===== src/rtl/bus_arbiter.sv =====
// bus_arbiter: round-robin arbiter sharing one 8-bit data / 10-bit address memory port among NUM_CORES cores.
// Ports: clk, reset (async active-low); grant_request/req_rw/req_addr/req_wdata per-core requests (packed by core);
//        grant_given one-hot completion pulse, rdata broadcast read data; mem_req/mem_rw/mem_addr/mem_wdata to memory,
//        mem_rdata/mem_ready from memory; owner = core being served; busy = ACCESS or GRANT.
// Optional: define ARB_TIMEOUT_EN to add a mem_ready timeout and the sticky bus_error output.
module bus_arbiter #(
   parameter int NUM_CORES      = 4,
   parameter int IDX_W          = $clog2(NUM_CORES),
   parameter int TIMEOUT_CYCLES = 16
) (
   input  logic                    clk,
   input  logic                    reset,
   input  logic [NUM_CORES-1:0]    grant_request,
   input  logic [NUM_CORES-1:0]    req_rw,
   input  logic [NUM_CORES*10-1:0] req_addr,
   input  logic [NUM_CORES*8-1:0]  req_wdata,
   output logic [NUM_CORES-1:0]    grant_given,
   output logic [7:0]              rdata,
   output logic                    mem_req,
   output logic                    mem_rw,
   output logic [9:0]              mem_addr,
   output logic [7:0]              mem_wdata,
   input  logic [7:0]              mem_rdata,
   input  logic                    mem_ready,
   output logic [IDX_W-1:0]        owner,
   output logic                    busy
`ifdef ARB_TIMEOUT_EN
   ,
   output logic                    bus_error
`endif
);
   typedef enum logic [1:0] {IDLE, ACCESS, GRANT} state_t;
   localparam logic [NUM_CORES-1:0] ONE = NUM_CORES'(1);
   state_t state, state_nxt;
   logic [IDX_W-1:0] rr_last, rr_nxt, owner_nxt, sel, idx;
   logic [NUM_CORES-1:0] gnt_nxt;
   logic [7:0] rdata_nxt, wdata_nxt;
   logic [9:0] addr_nxt;
   logic found, done, req_nxt, rw_nxt, busy_nxt;
`ifdef ARB_TIMEOUT_EN
   localparam int CW = $clog2(TIMEOUT_CYCLES + 1);
   logic [CW-1:0] cnt, cnt_nxt;
   logic err_nxt, expired;
   assign expired = !mem_ready && cnt == CW'(TIMEOUT_CYCLES - 1);
   assign done = mem_ready || expired;
`else
   logic unused_timeout;
   assign unused_timeout = ^TIMEOUT_CYCLES;
   assign done = mem_ready;
`endif
   // Cyclic search from rr_last+1: scanning the farthest candidate first lets the nearest one win.
   always_comb begin
      sel = '0;
      idx = '0;
      found = 1'b0;
      for (int k = NUM_CORES; k >= 1; k--) begin
         idx = IDX_W'((int'(rr_last) + k) % NUM_CORES);
         if (grant_request[idx]) begin
            sel = idx;
            found = 1'b1;
         end
      end
   end
   always_comb begin
      state_nxt = state;
      rr_nxt    = rr_last;
      owner_nxt = owner;
      gnt_nxt   = grant_given;
      rdata_nxt = rdata;
      req_nxt   = mem_req;
      rw_nxt    = mem_rw;
      addr_nxt  = mem_addr;
      wdata_nxt = mem_wdata;
      busy_nxt  = busy;
`ifdef ARB_TIMEOUT_EN
      cnt_nxt   = cnt;
      err_nxt   = bus_error;
`endif
      case (state)
         IDLE: if (found) begin
            owner_nxt = sel;
            rw_nxt    = req_rw[sel];
            addr_nxt  = req_addr[sel*10 +: 10];
            wdata_nxt = req_wdata[sel*8 +: 8];
            req_nxt   = 1'b1;
            busy_nxt  = 1'b1;
            state_nxt = ACCESS;
`ifdef ARB_TIMEOUT_EN
            cnt_nxt   = '0;
`endif
         end
         ACCESS: begin
`ifdef ARB_TIMEOUT_EN
            cnt_nxt = cnt + 1'b1;
            if (expired) begin
               rdata_nxt = 8'hFF;
               err_nxt   = 1'b1;
            end
`endif
            if (done) begin
               req_nxt   = 1'b0;
               rdata_nxt = (mem_ready && !mem_rw) ? mem_rdata : rdata_nxt;
               gnt_nxt   = ONE << owner;
               rr_nxt    = owner;
               state_nxt = GRANT;
            end
         end
         GRANT: begin
            gnt_nxt   = '0;
            busy_nxt  = 1'b0;
            state_nxt = IDLE;
         end
         default: state_nxt = IDLE;
      endcase
   end
   always_ff @(posedge clk or negedge reset) begin
      if (!reset) begin
         state       <= IDLE;
         rr_last     <= IDX_W'(NUM_CORES - 1);
         owner       <= '0;
         grant_given <= '0;
         rdata       <= '0;
         mem_req     <= 1'b0;
         mem_rw      <= 1'b0;
         mem_addr    <= '0;
         mem_wdata   <= '0;
         busy        <= 1'b0;
`ifdef ARB_TIMEOUT_EN
         cnt         <= '0;
         bus_error   <= 1'b0;
`endif
      end else begin
         state       <= state_nxt;
         rr_last     <= rr_nxt;
         owner       <= owner_nxt;
         grant_given <= gnt_nxt;
         rdata       <= rdata_nxt;
         mem_req     <= req_nxt;
         mem_rw      <= rw_nxt;
         mem_addr    <= addr_nxt;
         mem_wdata   <= wdata_nxt;
         busy        <= busy_nxt;
`ifdef ARB_TIMEOUT_EN
         cnt         <= cnt_nxt;
         bus_error   <= err_nxt;
`endif
      end
   end
endmodule

===== config.mk =====
export PLATFORM = ihp-sg13g2
export DESIGN_NAME = bus_arbiter
export DESIGN_NICKNAME = d
export VERILOG_FILES = /design/src/rtl/bus_arbiter.sv
export SDC_FILE = /design/constraint.sdc
export NUM_CORES = 1
export LEC_CHECK = 0
export ABC_AREA = 0
export BUFFER_PORTS_ARGS = -buffer_cell sg13g2_buf_2
export CORE_ASPECT_RATIO = 1.2
export CORE_UTILIZATION = 45
export DETAILED_ROUTE_END_ITERATION = 10
export GPL_ROUTABILITY_DRIVEN = 0
export PLACE_DENSITY_LB_ADDON = 0.12
export SETUP_SLACK_MARGIN = 0.2
export SYNTH_ARGS = -nofsm -noshare
export SYNTH_HDL_FRONTEND = slang
export SYNTH_SLANG_ARGS = --single-unit

===== constraint.sdc =====
create_clock -name clk -period 1.6 [get_ports clk]
set_input_delay 0.32 -clock clk [delete_from_list [all_inputs] [get_ports clk]]
set_output_delay 0.32 -clock clk [all_outputs]
set_load 0.01 [all_outputs]

Word level (Yosys, flattened, before mapping) --
Cells that the tools add are included.
Operators by class: add/subtract/negate cells 4, $lt $le $gt $ge 5, multipliers 1, shift-type cells 3, equal/unequal tests 4, muxes and demuxes 27, reduce and logical (&&, ||, !) cells 13
Operator list (number):
- $shiftx 40x7->10 | 1
- $shiftx 32x6->8 | 1
- $lt 2x3->1 const B | 5
- $mux 2 | 6
- $mux 1 | 11
- $bmux 1 s2 | 5
- $reduce_and 2->1 | 5
- $pmux 4 s2 | 1
- $reduce_and 3->1 | 2
- $reduce_bool 2->1 | 3
- $mul 2x3->5 const B | 1
- $add 2x1->2 const B | 2
- $add 2x2->2 const B | 2
- $mux 4 | 1
- $ne 2x2->1 const B | 2
- $pmux 1 s2 | 2
- $pmux 2 s2 | 1
- $shl 1x2->4 const A | 1
- $eq 2x1->1 const B | 1
- $eq 2x2->1 const B | 1
- $logic_not 2->1 | 1
- $logic_and 1x1->1 | 1
- $logic_not 1->1 | 1
Word-level totals: bits in registers 39, output and inout bits 35, input port bits 91

Logic depth before layout (Yosys ltp) --
Gate-level depths: netlist (run 1).
depth after elaboration 9, gate-level depth with buffers 8

Worst setup path after synthesis (run 1) --
No wires, ideal clock.
path type in2reg, start input grant_request[0], end register mem_addr[2], setup slack 0.372 ns, arrival 1.105 ns, stages on the path 8, buffers on the path 3, setup time 0.123 ns, cells stage by stage nand2b_1 > a21o_1 > a221oi_1 > buf_1 > buf_8 > buf_8 > nand4_1 > nand4_1
Between the ends: cells in the longest elaborated chain, start to end 8
Ends and longest elaborated chain:
- from (decl) | RTL line 13 | input logic [NUM_CORES-1:0] grant_request,
- $bmux 1 s2 | RTL line 58 | if (grant_request[idx]) begin
- $mux 1 (implied by the code) | RTL line 58
- $mux 2 (4 in a row) | RTL line 58
- $mul 2x3->5 | RTL line 83 | addr_nxt = req_addr[sel*10 +: 10];
- $shiftx 40x7->10 | RTL line 83
- to (signal assigned) | RTL line 140 | mem_addr <= addr_nxt;
- to (decl) | RTL line 21 | output logic [9:0] mem_addr,
Several ways; a longest one is shown, not always the timed one. The select of a mux whose other input is x is not followed. A chain may end at the register's enable or synchronous reset.

Worst setup path in the final report (run 1) --
start register rr_last[1], end register mem_wdata[0]
Between the ends: cells in the longest elaborated chain, start to end 8
Ends and longest elaborated chain:
- from (decl) | RTL line 35 | logic [IDX_W-1:0] rr_last, rr_nxt, owner_nxt, sel, idx;
- from (signal assigned) | RTL line 119 | rr_last <= IDX_W'(NUM_CORES - 1);
- from (signal assigned) | RTL line 134 | rr_last <= rr_nxt;
- $add 2x1->2 | RTL line 57 | idx = IDX_W'((int'(rr_last) + k) % NUM_CORES);
- $bmux 1 s2 | RTL line 58
- $mux 1 (implied by the code) | RTL line 58
- $mux 2 / $mux 1 (equally long branches) (4 in a row) | RTL line 58
- $shiftx 32x6->8 / $reduce_and 2->1 (equally long branches)
- to (signal assigned) | RTL line 141 | mem_wdata <= wdata_nxt;
- to (decl) | RTL line 22 | output logic [7:0] mem_wdata,
Several ways; a longest one is shown, not always the timed one. The select of a mux whose other input is x is not followed.

==> results of run 1 <==
path summary, 6_finish.rpt:
check | slack (ps) | to | cells past startpoint | startpoint
setup / recovery | 250 | mem_wdata[0] | 8 | rr_last[1]
hold / removal | 280 | grant_given[2] | 1 | reset
setup reg to reg | 250 | mem_wdata[0] | 8 | rr_last[1]
hold reg to reg | 300 | grant_given[0] | 2 | grant_given[0]
max in group asynchronous | 820 | mem_addr[6] | 3 | reset
min in group clk | 290 | rdata[7] | 2 | mem_rdata[7]
layer usage:
metal   GRT usage (%)  share of wire [%]  up-vias
Metal3           14.5                 45       87
Metal1              -                  -     1778
Metal4          0.176                3.2        0
Metal2           22.3                 52     1516
Metal5              0                  0        -
cell type report:
| type | instances | area, µm² |
|---|---|---|
| fillers | 680 | 4760 |
| multi-input cells | 269 | 2980 |
| flip-flops and latches | 39 | 1910 |
| repair buffers | 201 | 1720 |
| inverters | 25 | 136 |
| clock buffers | 9 | 131 |
| clock inverters | 1 | 5.44 |
per-stage QoR:
| stage | std cells | hold slack [ps] | area, µm² | total power (µW) |
|---|---|---|---|---|
| final | 544 | 277 | 6890 | 4640 |
| after global routing | 544 | 252 | 6890 | 4940 |
| after CTS | 539 | 264 | 6830 | 4610 |
| after detailed placement | 529 | 291 | 6690 | 4200 |
| after global placement | 529 | 283 | 6690 | 4150 |
| after floorplan | 374 | 293 | 5400 | 3410 |
sequential cells by signal, indices dropped and copies added, names as in the netlist:
| signal | flops |
|---|---|
| busy | 1 |
| state | 2 |
| mem_addr | 10 |
| rdata | 8 |
| rr_last | 2 |
| mem_wdata | 8 |
| mem_req | 1 |
| owner | 2 |
| mem_rw | 1 |
| grant_given | 4 |
where the power goes:
group	total (µW)	switching (µW)	internal, µW
combinational	2070	1140	922
clock	412	204	208
sequential	2160	201	1960
cell usage in the layout, fill, tap and decap left out:
cell type and count:
buf_2 144, nand4_1 57, buf_1 57, a221oi_1 39, dfrbpq_1 38, nand2_1 28, inv_1 26, o21ai_1 26
a21o_1 22, or2_1 21, nor2b_1 21, and3_1 21, mux2_1 10, buf_4 9, nor2_1 5, a22oi_1 5
nand2b_1 3, a21oi_2 2, a21oi_1 2, nor4_1 1, nor2b_2 1, and2_1 1, nand3b_1 1, nor3_2 1
nand3_1 1, nor2_2 1, dfrbpq_2 1
timing repair:
action	in CTS	in global routing
setup buffers	0	5
endpoints found under the setup margin	0	18
resized for setup	0	10
cell families after synthesis:
| kind of cell | count (synthesis) | share of synthesized area [%] |
|---|---|---|
| AND/OR/NAND/NOR | 163 | 29.9 |
| AO/OA/AOI/OAI | 96 | 21.9 |
| buffers and inverters | 66 | 9.44 |
| flip-flops | 39 | 35.4 |
| multiplexers | 10 | 3.36 |
==> results.py, run 1 <==
metrics = {
    "status": {
        "status": "complete, no violations",
    },
    "clock_tree": {
        "path_clk_slew_ps": 40,
        "holdBufCountCts": 0,
        "cts-htree-levels": 3,
        "clock_tree.root_cell": "buf_4",
        "cts_tree": "built",
        "clk_latency_ps": 220,
        "cts_made_buffers": 9,
        "cts_buffer_depth": 2,
        "numClockSinks": 39,
    },
    "placed_design": {
        "dpl.hpwl_mm": 11.7,
        "preCtsSetupSlack_ps": 78.0,
        "numPortBuffers": 125,
    },
    "worst_setup_path": {
        "crit_required_ps": 1690,
        "crit_fanout": 7,
        "crit_chain": "nand2b_1 -> a21o_1 -> a221oi_1 -> buf_2 -> buf_1 -> buf_1 -> nand4_1 -> nand4_1",
        "critical_path_class": "flop to flop",
        "slowest_delay_ps": 220,
        "crit_family": "compound AO/OA/AOI/OAI gates",
        "arrival_ps": 1440,
        "end_kind": "flop",
        "cp_num_buf_inv": 3,
        "crit_path_start_kind": "flop",
        "worst_path_max_delay_cell": "dfrbpq_2",
    },
    "drt": {
        "drt_wl_total_mm": 14.0,
        "antenna_left": 0,
        "via_per_inst": 6.22,
        "wl_per_cell_um": 25.8,
        "firstDrtPassIters": 4,
        "route.vias.total": 3381,
        "drt_iter0_drc": 251,
        "wl_metal4_um": 452,
        "metal3_wirelength_mm": 6.25,
        "wl_metal2_mm": 7.32,
        "drc": 0,
    },
    "pwr": {
        "ir_worst_vdd_uv": 7350,
        "total_leakage_power_uw": 0.328,
        "p_per_area_mw_per_mm2": 673,
    },
    "sta": {
        "timing.fmax_mhz": 741,
        "period_share_pct": 84.3,
        "fin_setup_tns_ps": 0,
        "setup_viol": 0,
        "fin_crit_ps": 1350,
        "worstMarginPinSlew_ps": 377,
        "worst_slack_ps": 251,
        "hold_viol": 0,
        "slew_viol_final": 0,
        "slew_headroom_pct": 85.0,
        "skew_ps": 2.61,
        "fanout_violations": 0,
        "rsz0062_at_grt": "yes",
    },
    "floorplanning": {
        "rows": 31,
        "start_util_pct": 46.4,
        "tap_cells": 0,
        "pin_count": 126,
        "fp.dieH_um": 155,
        "dieArea_mm2": 0.0209,
        "die_w_um": 135,
        "core_area_mm2": 0.0116,
    },
    "synth": {
        "synth_flop_cell": "dfrbpq_1",
        "synth_area_leaders": "dfrbpq_1 35%, nand4_1 11%, a221oi_1 10%",
        "yosysSeqAreaShare_pct": 35.4,
        "synth_common_cells": "57 x nand4_1, 39 x a221oi_1, 39 x dfrbpq_1",
        "synth.most_common_cell": "nand4_1",
        "yosysWarningCount": 1,
        "yosys.area.top_type_share_pct": 35.4,
        "synth_seq_cells": 39,
        "syn_area_mm2": 0.00540,
        "yosys.area.top_type": "dfrbpq_1",
        "syn_area_per_cell_um2": 14.4,
        "netlist_instances": 374,
        "yosys.cell_types.count": 27,
        "syn_nets": 465,
    },
    "final_layout": {
        "fin_util_pct": 59.1,
        "nets": 636,
        "syn2layout_area_growth_pct": 27.5,
        "drive_gt1_share_pct": 29.2,
        "antenna_cells": 0,
    },
    "global_route": {
        "grt_pass1_wl_mm": 21.7,
        "gr-usage-all-layers_pct": 9.04,
        "grt_pass1_vias": 3502,
        "grt_overflow_total": 0,
        "antenna_found_initial": 0,
        "grt_max_degree": 9,
    },
    "hold_path": {
        "min_path_type": "input port to asynchronous set/reset pin",
    },
    "job": {
        "maxCapViolCount": 0,
    },
}
No activity file was read; power rests on OpenSTA's default activity.
==> inputs of run 2 (changes only) <==
- clock period: 1.6 -> 1.26 ns (I/O delays scaled with it)
==> run 2 against run 1 <==
The run now ends with setup timing unresolved. Critical path depth unchanged. Final cell count up 5.3%. Non-clock buffer count up 23. Highest routed layer unchanged. Register-to-register slack worse by 270 ps. Global-route usage up 0.49 points. Routed wire length up 5.6%. Critical endpoint is now mem_addr[4]. Fmax up 5.3%. Via count up 4.5%. Largest power group is now combinational cells. Sequential power up 27%. Power up 39%. Flip-flop and latch count unchanged.
==> results.py, run 2 (synthesized netlist as in run 1, its figures left out) <==
metrics = {
    "floorplanning": {
        "tap_cells": 0,
        "dieArea_mm2": 0.0209,
        "die_w_um": 135,
        "start_util_pct": 46.4,
        "pin_count": 126,
        "rows": 31,
        "core_area_mm2": 0.0116,
        "fp.dieH_um": 155,
    },
    "worst_setup_path": {
        "cp_num_buf_inv": 3,
        "end_kind": "flop",
        "r2r_start": "rr_last[1]",
        "crit_fanout": 8,
        "crit_top_cell": "buf_8",
        "crit_family": "compound AO/OA/AOI/OAI gates",
        "crit_chain": "mux2_1 -> buf_1 -> buf_8 -> buf_8 -> and3_1 -> a221oi_1 -> a21o_1 -> nand4_1",
        "arrival_ps": 1370,
        "slowest_delay_ps": 230,
        "cp-startpoint": "rr_last[1]",
        "critical_path_class": "flop to flop",
        "worst_path_max_delay_cell": "dfrbpq_2",
        "crit_required_ps": 1350,
        "crit_path_start_kind": "flop",
    },
    "sta": {
        "worstMarginPinSlew_ps": 234,
        "setup_viol": 1,
        "skew_ps": 6.15,
        "rsz0062_at_grt": "yes",
        "slew_headroom_pct": 90.7,
        "fin_hold_ws_ps": 223,
        "fin_setup_tns_ps": -20.9,
        "fanout_violations": 0,
        "timing.fmax_mhz": 781,
        "slew_viol_final": 0,
        "worst_slack_ps": -20.9,
        "hold_viol": 0,
        "fin_crit_ps": 1280,
        "period_share_pct": 102,
    },
    "placed_design": {
        "dpl.hpwl_mm": 12.2,
        "numPortBuffers": 125,
        "preCtsSetupSlack_ps": -90.8,
    },
    "status": {
        "status": "complete, but fails checks",
        "violations": "setup timing",
    },
    "global_route": {
        "antenna_found_initial": 0,
        "grt_overflow_total": 0,
        "gr-usage-all-layers_pct": 9.53,
        "grt_pass1_vias": 3504,
        "grt_max_degree": 9,
        "grt_pass1_wl_mm": 22.8,
    },
    "hold_path": {
        "min_from": "mem_rdata[4]",
        "min_path_type": "input port to flop",
    },
    "clock_tree": {
        "path_clk_slew_ps": 50,
        "clk_latency_ps": 220,
        "cts_buffer_depth": 2,
        "numClockSinks": 39,
        "cts-htree-levels": 3,
        "clock_tree.root_cell": "buf_4",
        "cts_made_buffers": 9,
        "cts_tree": "built",
    },
    "pwr": {
        "ir_worst_vdd_uv": 13500,
        "pwr-share-comb_pct": 48.0,
        "p_int_uw": 4350,
        "p_sw_share_pct": 32.5,
        "total_leakage_power_uw": 0.301,
        "clockPowerShare_pct": 9.4,
        "p_per_area_mw_per_mm2": 866,
        "power_switching_uw": 2090,
        "p_seq_share_pct": 42.6,
    },
    "drt": {
        "wl_per_cell_um": 25.8,
        "firstDrtPassIters": 5,
        "drc": 0,
        "drt_iter0_drc": 308,
        "route.vias.total": 3532,
        "via_per_inst": 6.16,
        "wl_metal2_mm": 8.08,
        "wl_metal4_um": 545,
        "metal3_wirelength_mm": 6.17,
        "drt_wl_total_mm": 14.8,
        "antenna_left": 0,
    },
    "final_layout": {
        "largest_register_ffs": 10,
        "antenna_cells": 0,
        "regArea_mm2": 0.00191,
        "syn2layout_area_growth_pct": 37.6,
        "drive_gt1_share_pct": 32.5,
        "final_cell_mix": "144 x buf_2, 63 x buf_1, 57 x nand4_1",
        "nets": 659,
        "final_common_cell": "buf_2",
        "largest_register": "mem_addr",
        "multi_input_area_mm2": 0.00300,
        "fillerInstances": 681,
        "fin_util_pct": 63.8,
        "reg_top3": "mem_addr: 10 flops, mem_wdata: 8 flops, rdata: 8 flops",
    },
    "job": {
        "maxCapViolCount": 0,
    },
}
==> run 2: routing by layer <==
layer,vias up,GRT usage [%],share of wire [%]
Metal5,-,0,0
Metal4,0,0.198,3.7
Metal3,106,14.0,42
Metal2,1595,25.1,55
Metal1,1831,-,-
==> run 2: path summary, 6_finish.rpt <==
| path | depth (start not counted) | slack, ps | to |
|---|---|---|---|
| hold reg to reg | 2 | 300 | busy |
| min in group asynchronous | 1 | 240 | mem_req |
| setup reg to reg | 8 | -20 | mem_addr[4] |
| max in group asynchronous | 3 | 650 | mem_addr[8] |
| hold / removal | 2 | 220 | rdata[4] |
| setup / recovery | 8 | -20 | mem_addr[4] |
==> run 2: power by group through the flow <==
stage	registers [µW]	clock network (µW)	logic (µW)
final	2740	603	3090
after CTS	2750	612	2930
after floorplan	2790	0	1610
after detailed placement	2770	0	2820
after global placement	2750	0	2760
after global routing	2800	667	3380
==> run 2: area by class of cell <==
class / count / area share (%)
Multi-Input combinational cell: 269 / 40.4
Sequential cell: 39 / 25.7
Clock buffer: 15 / 2.34
Inverter: 25 / 1.83
Clock inverter: 1 / 0.0732
Timing Repair Buffer: 224 / 29.6
==> run 2: timing repair <==
item / CTS / global route
hold endpoints to repair: 0 / 0
hold buffers: 0 / 0
endpoints found under the setup margin: 20 / 21
pin swaps: 23 / 24
gates resized for setup: 7 / 12
setup buffers: 6 / 4
==> run 2: per-stage QoR <==
step	cell area [µm²]	std cells	power, µW
3_3_place_gp	7000	547	5510
6_report	7430	573	6440
4_1_cts	7290	569	6290
5_1_grt	7430	573	6850
2_1_floorplan	5460	374	4400
3_5_place_dp	7000	547	5580
==> inputs of run 3 (changes only) <==
- CELL_PAD_IN_SITES_DETAIL_PLACEMENT: not set -> 1
- CELL_PAD_IN_SITES_GLOBAL_PLACEMENT: not set -> 2
- CORE_UTILIZATION: 45 -> 31
==> run 3 against run 2 <==
The run now ends clean. Clock skew down 2.7 ps. Non-clock buffer count rose by 5. Count of clock-buffer cells in the layout is the same. Sequential share of layout area shrank 0.61 points. Flip-flop and latch count unchanged. Via count decreased by 0.76%. Die area rose by 33%. Sequential power about the same. Setup slack improved by 87 ps. Utilization shrank 18 points. First-iteration DRC count is 24% lower. Largest power group unchanged. Highest routed layer unchanged.
==> results.py, run 3 (synthesized netlist as in run 1, its figures left out) <==
metrics = {
    "sta": {
        "slew_headroom_pct": 90.2,
        "fin_crit_ps": 1190,
        "slew_viol_final": 0,
        "worstMarginPinSlew_ps": 246,
        "fin_hold_ws_ps": 276,
        "period_share_pct": 94.7,
        "setup_viol": 0,
        "fanout_violations": 0,
        "hold_viol": 0,
        "rsz0062_at_grt": "yes",
        "timing.fmax_mhz": 838,
        "skew_ps": 3.48,
    },
    "drt": {
        "drc": 0,
        "route.vias.total": 3505,
        "wl_per_cell_um": 30.5,
        "antenna_left": 0,
        "drt_iter0_drc": 233,
        "via_per_inst": 6.06,
        "drt_wl_total_mm": 17.6,
        "firstDrtPassIters": 4,
    },
    "final_layout": {
        "final_common_cell": "buf_2",
        "nets": 664,
        "largest_register_ffs": 10,
        "final_cell_mix": "147 x buf_2, 60 x buf_1, 57 x nand4_1",
        "reg_top3": "mem_addr: 10 flops, mem_wdata: 8 flops, rdata: 8 flops",
        "largest_register": "mem_addr",
        "antenna_cells": 0,
        "drive_gt1_share_pct": 33.2,
        "syn2layout_area_growth_pct": 40.9,
        "finalNonFillerCells": 578,
    },
    "worst_setup_path": {
        "crit_path_start_kind": "flop",
        "reg2reg_slack_ps": 70,
        "crit_required_ps": 1310,
        "reg2reg_depth": 7,
        "r2r_start": "rr_last[1]",
        "critical_path_class": "flop to flop",
        "crit_fanout": 5,
        "reg2reg_to": "mem_addr[9]",
        "arrival_ps": 1240,
        "end_kind": "flop",
    },
    "global_route": {
        "gr-usage-all-layers_pct": 8.51,
        "antenna_found_initial": 0,
        "grt_overflow_total": 0,
        "grt_max_degree": 9,
        "grt_pass1_vias": 3747,
        "grt_pass1_wl_mm": 26.6,
    },
    "placed_design": {
        "dpl.hpwl_mm": 14.8,
        "numPortBuffers": 125,
        "placed_cells": 554,
    },
    "clock_tree": {
        "cts_made_buffers": 9,
        "holdBufCountCts": 0,
        "cts_tree": "built",
        "path_clk_slew_ps": 30,
        "clk_latency_ps": 170,
        "numClockSinks": 39,
        "cts-htree-levels": 3,
        "cts_buffer_depth": 2,
        "clock_tree.root_cell": "buf_8",
    },
    "hold_path": {
        "holdPathEnd": "rdata[1]",
        "min_from": "mem_rdata[1]",
        "min_path_type": "input port to flop",
        "min_path_cells": 2,
    },
    "floorplanning": {
        "dieArea_mm2": 0.0279,
        "start_util_pct": 32.2,
        "rows": 37,
        "pin_count": 126,
        "fp.dieH_um": 180,
        "tap_cells": 0,
        "core_area_mm2": 0.0168,
        "die_w_um": 156,
    },
    "pwr": {
        "ir_worst_vdd_uv": 10100,
        "p_total_uw": 6940,
        "total_leakage_power_uw": 0.562,
        "p_per_area_mw_per_mm2": 912,
    },
    "job": {
        "maxCapViolCount": 0,
    },
    "status": {
        "status": "complete, no violations",
    },
}
[run 3: per-layer routing]
layer	vias up	GRT usage, %	wire (µm)
Metal1	1835	-	-
Metal4	0	0	444
Metal3	53	12.8	7620
Metal2	1617	22.4	9560
Metal5	-	0	0
[run 3: metrics by stage]
| stage | instance area [µm²] | setup slack (ps) | TNS, ps | util [%] |
|---|---|---|---|---|
| after detailed placement | 7100 | -120 | -1510 | 42.3 |
| after global routing | 7610 | -30.3 | -132 | 45.4 |
| final | 7610 | 66.3 | 0 | 45.4 |
| after CTS | 7490 | 48.2 | 0 | 44.6 |
| after floorplan | 5460 | 146 | 0 | - |
| after global placement | 7100 | -74.1 | -922 | 42.3 |
[run 3: power by group]
group	internal [µW]	total (µW)	switching, µW
clock network	580	932	352
logic	1620	3270	1650
registers	2490	2740	247
total	4690	6940	2250
[run 3: cell type report]
class | count | area (µm²)
inverters | 25 | 136
flip-flops and latches | 39 | 1910
clock inverters | 1 | 5.44
repair buffers | 229 | 2310
multi-input cells | 269 | 3000
fillers | 1254 | 9170
clock buffers | 15 | 256
[run 3: worst max-delay path by stage]
| stage | from | endpoint | slack (ps) | cells past startpoint |
|---|---|---|---|---|
| floorplan | grant_request[1] | mem_wdata[0] | 150 | 7 |
| global placement | grant_request[1] | mem_addr[9] | -70 | 8 |
| detailed placement | grant_request[3] | mem_wdata[4] | -120 | 7 |
| finish | rr_last[1] | mem_addr[9] | 70 | 7 |
| global route | rr_last[1] | mem_wdata[3] | -30 | 7 |
| CTS | rr_last[1] | mem_wdata[3] | 50 | 7 |
[run 3: timing repair]
| item | 4_1_cts | 5_1_grt |
|---|---|---|
| pin swaps | 49 | 16 |
| gates cloned | 0 | 0 |
| setup buffers | 4 | 4 |
| endpoints found under the hold margin | 0 | 0 |
| gates resized for setup | 10 | 19 |
| setup endpoints to repair | 29 | 29 |
[run 3: worst max-delay path, cell delays in order, from the launching register on]
cell	delay, ps
dfrbpq_2	200
nand2b_1	100
a21o_1	130
buf_2	100
buf_4	100
a221oi_1	170
a21o_1	180
nand4_1	100
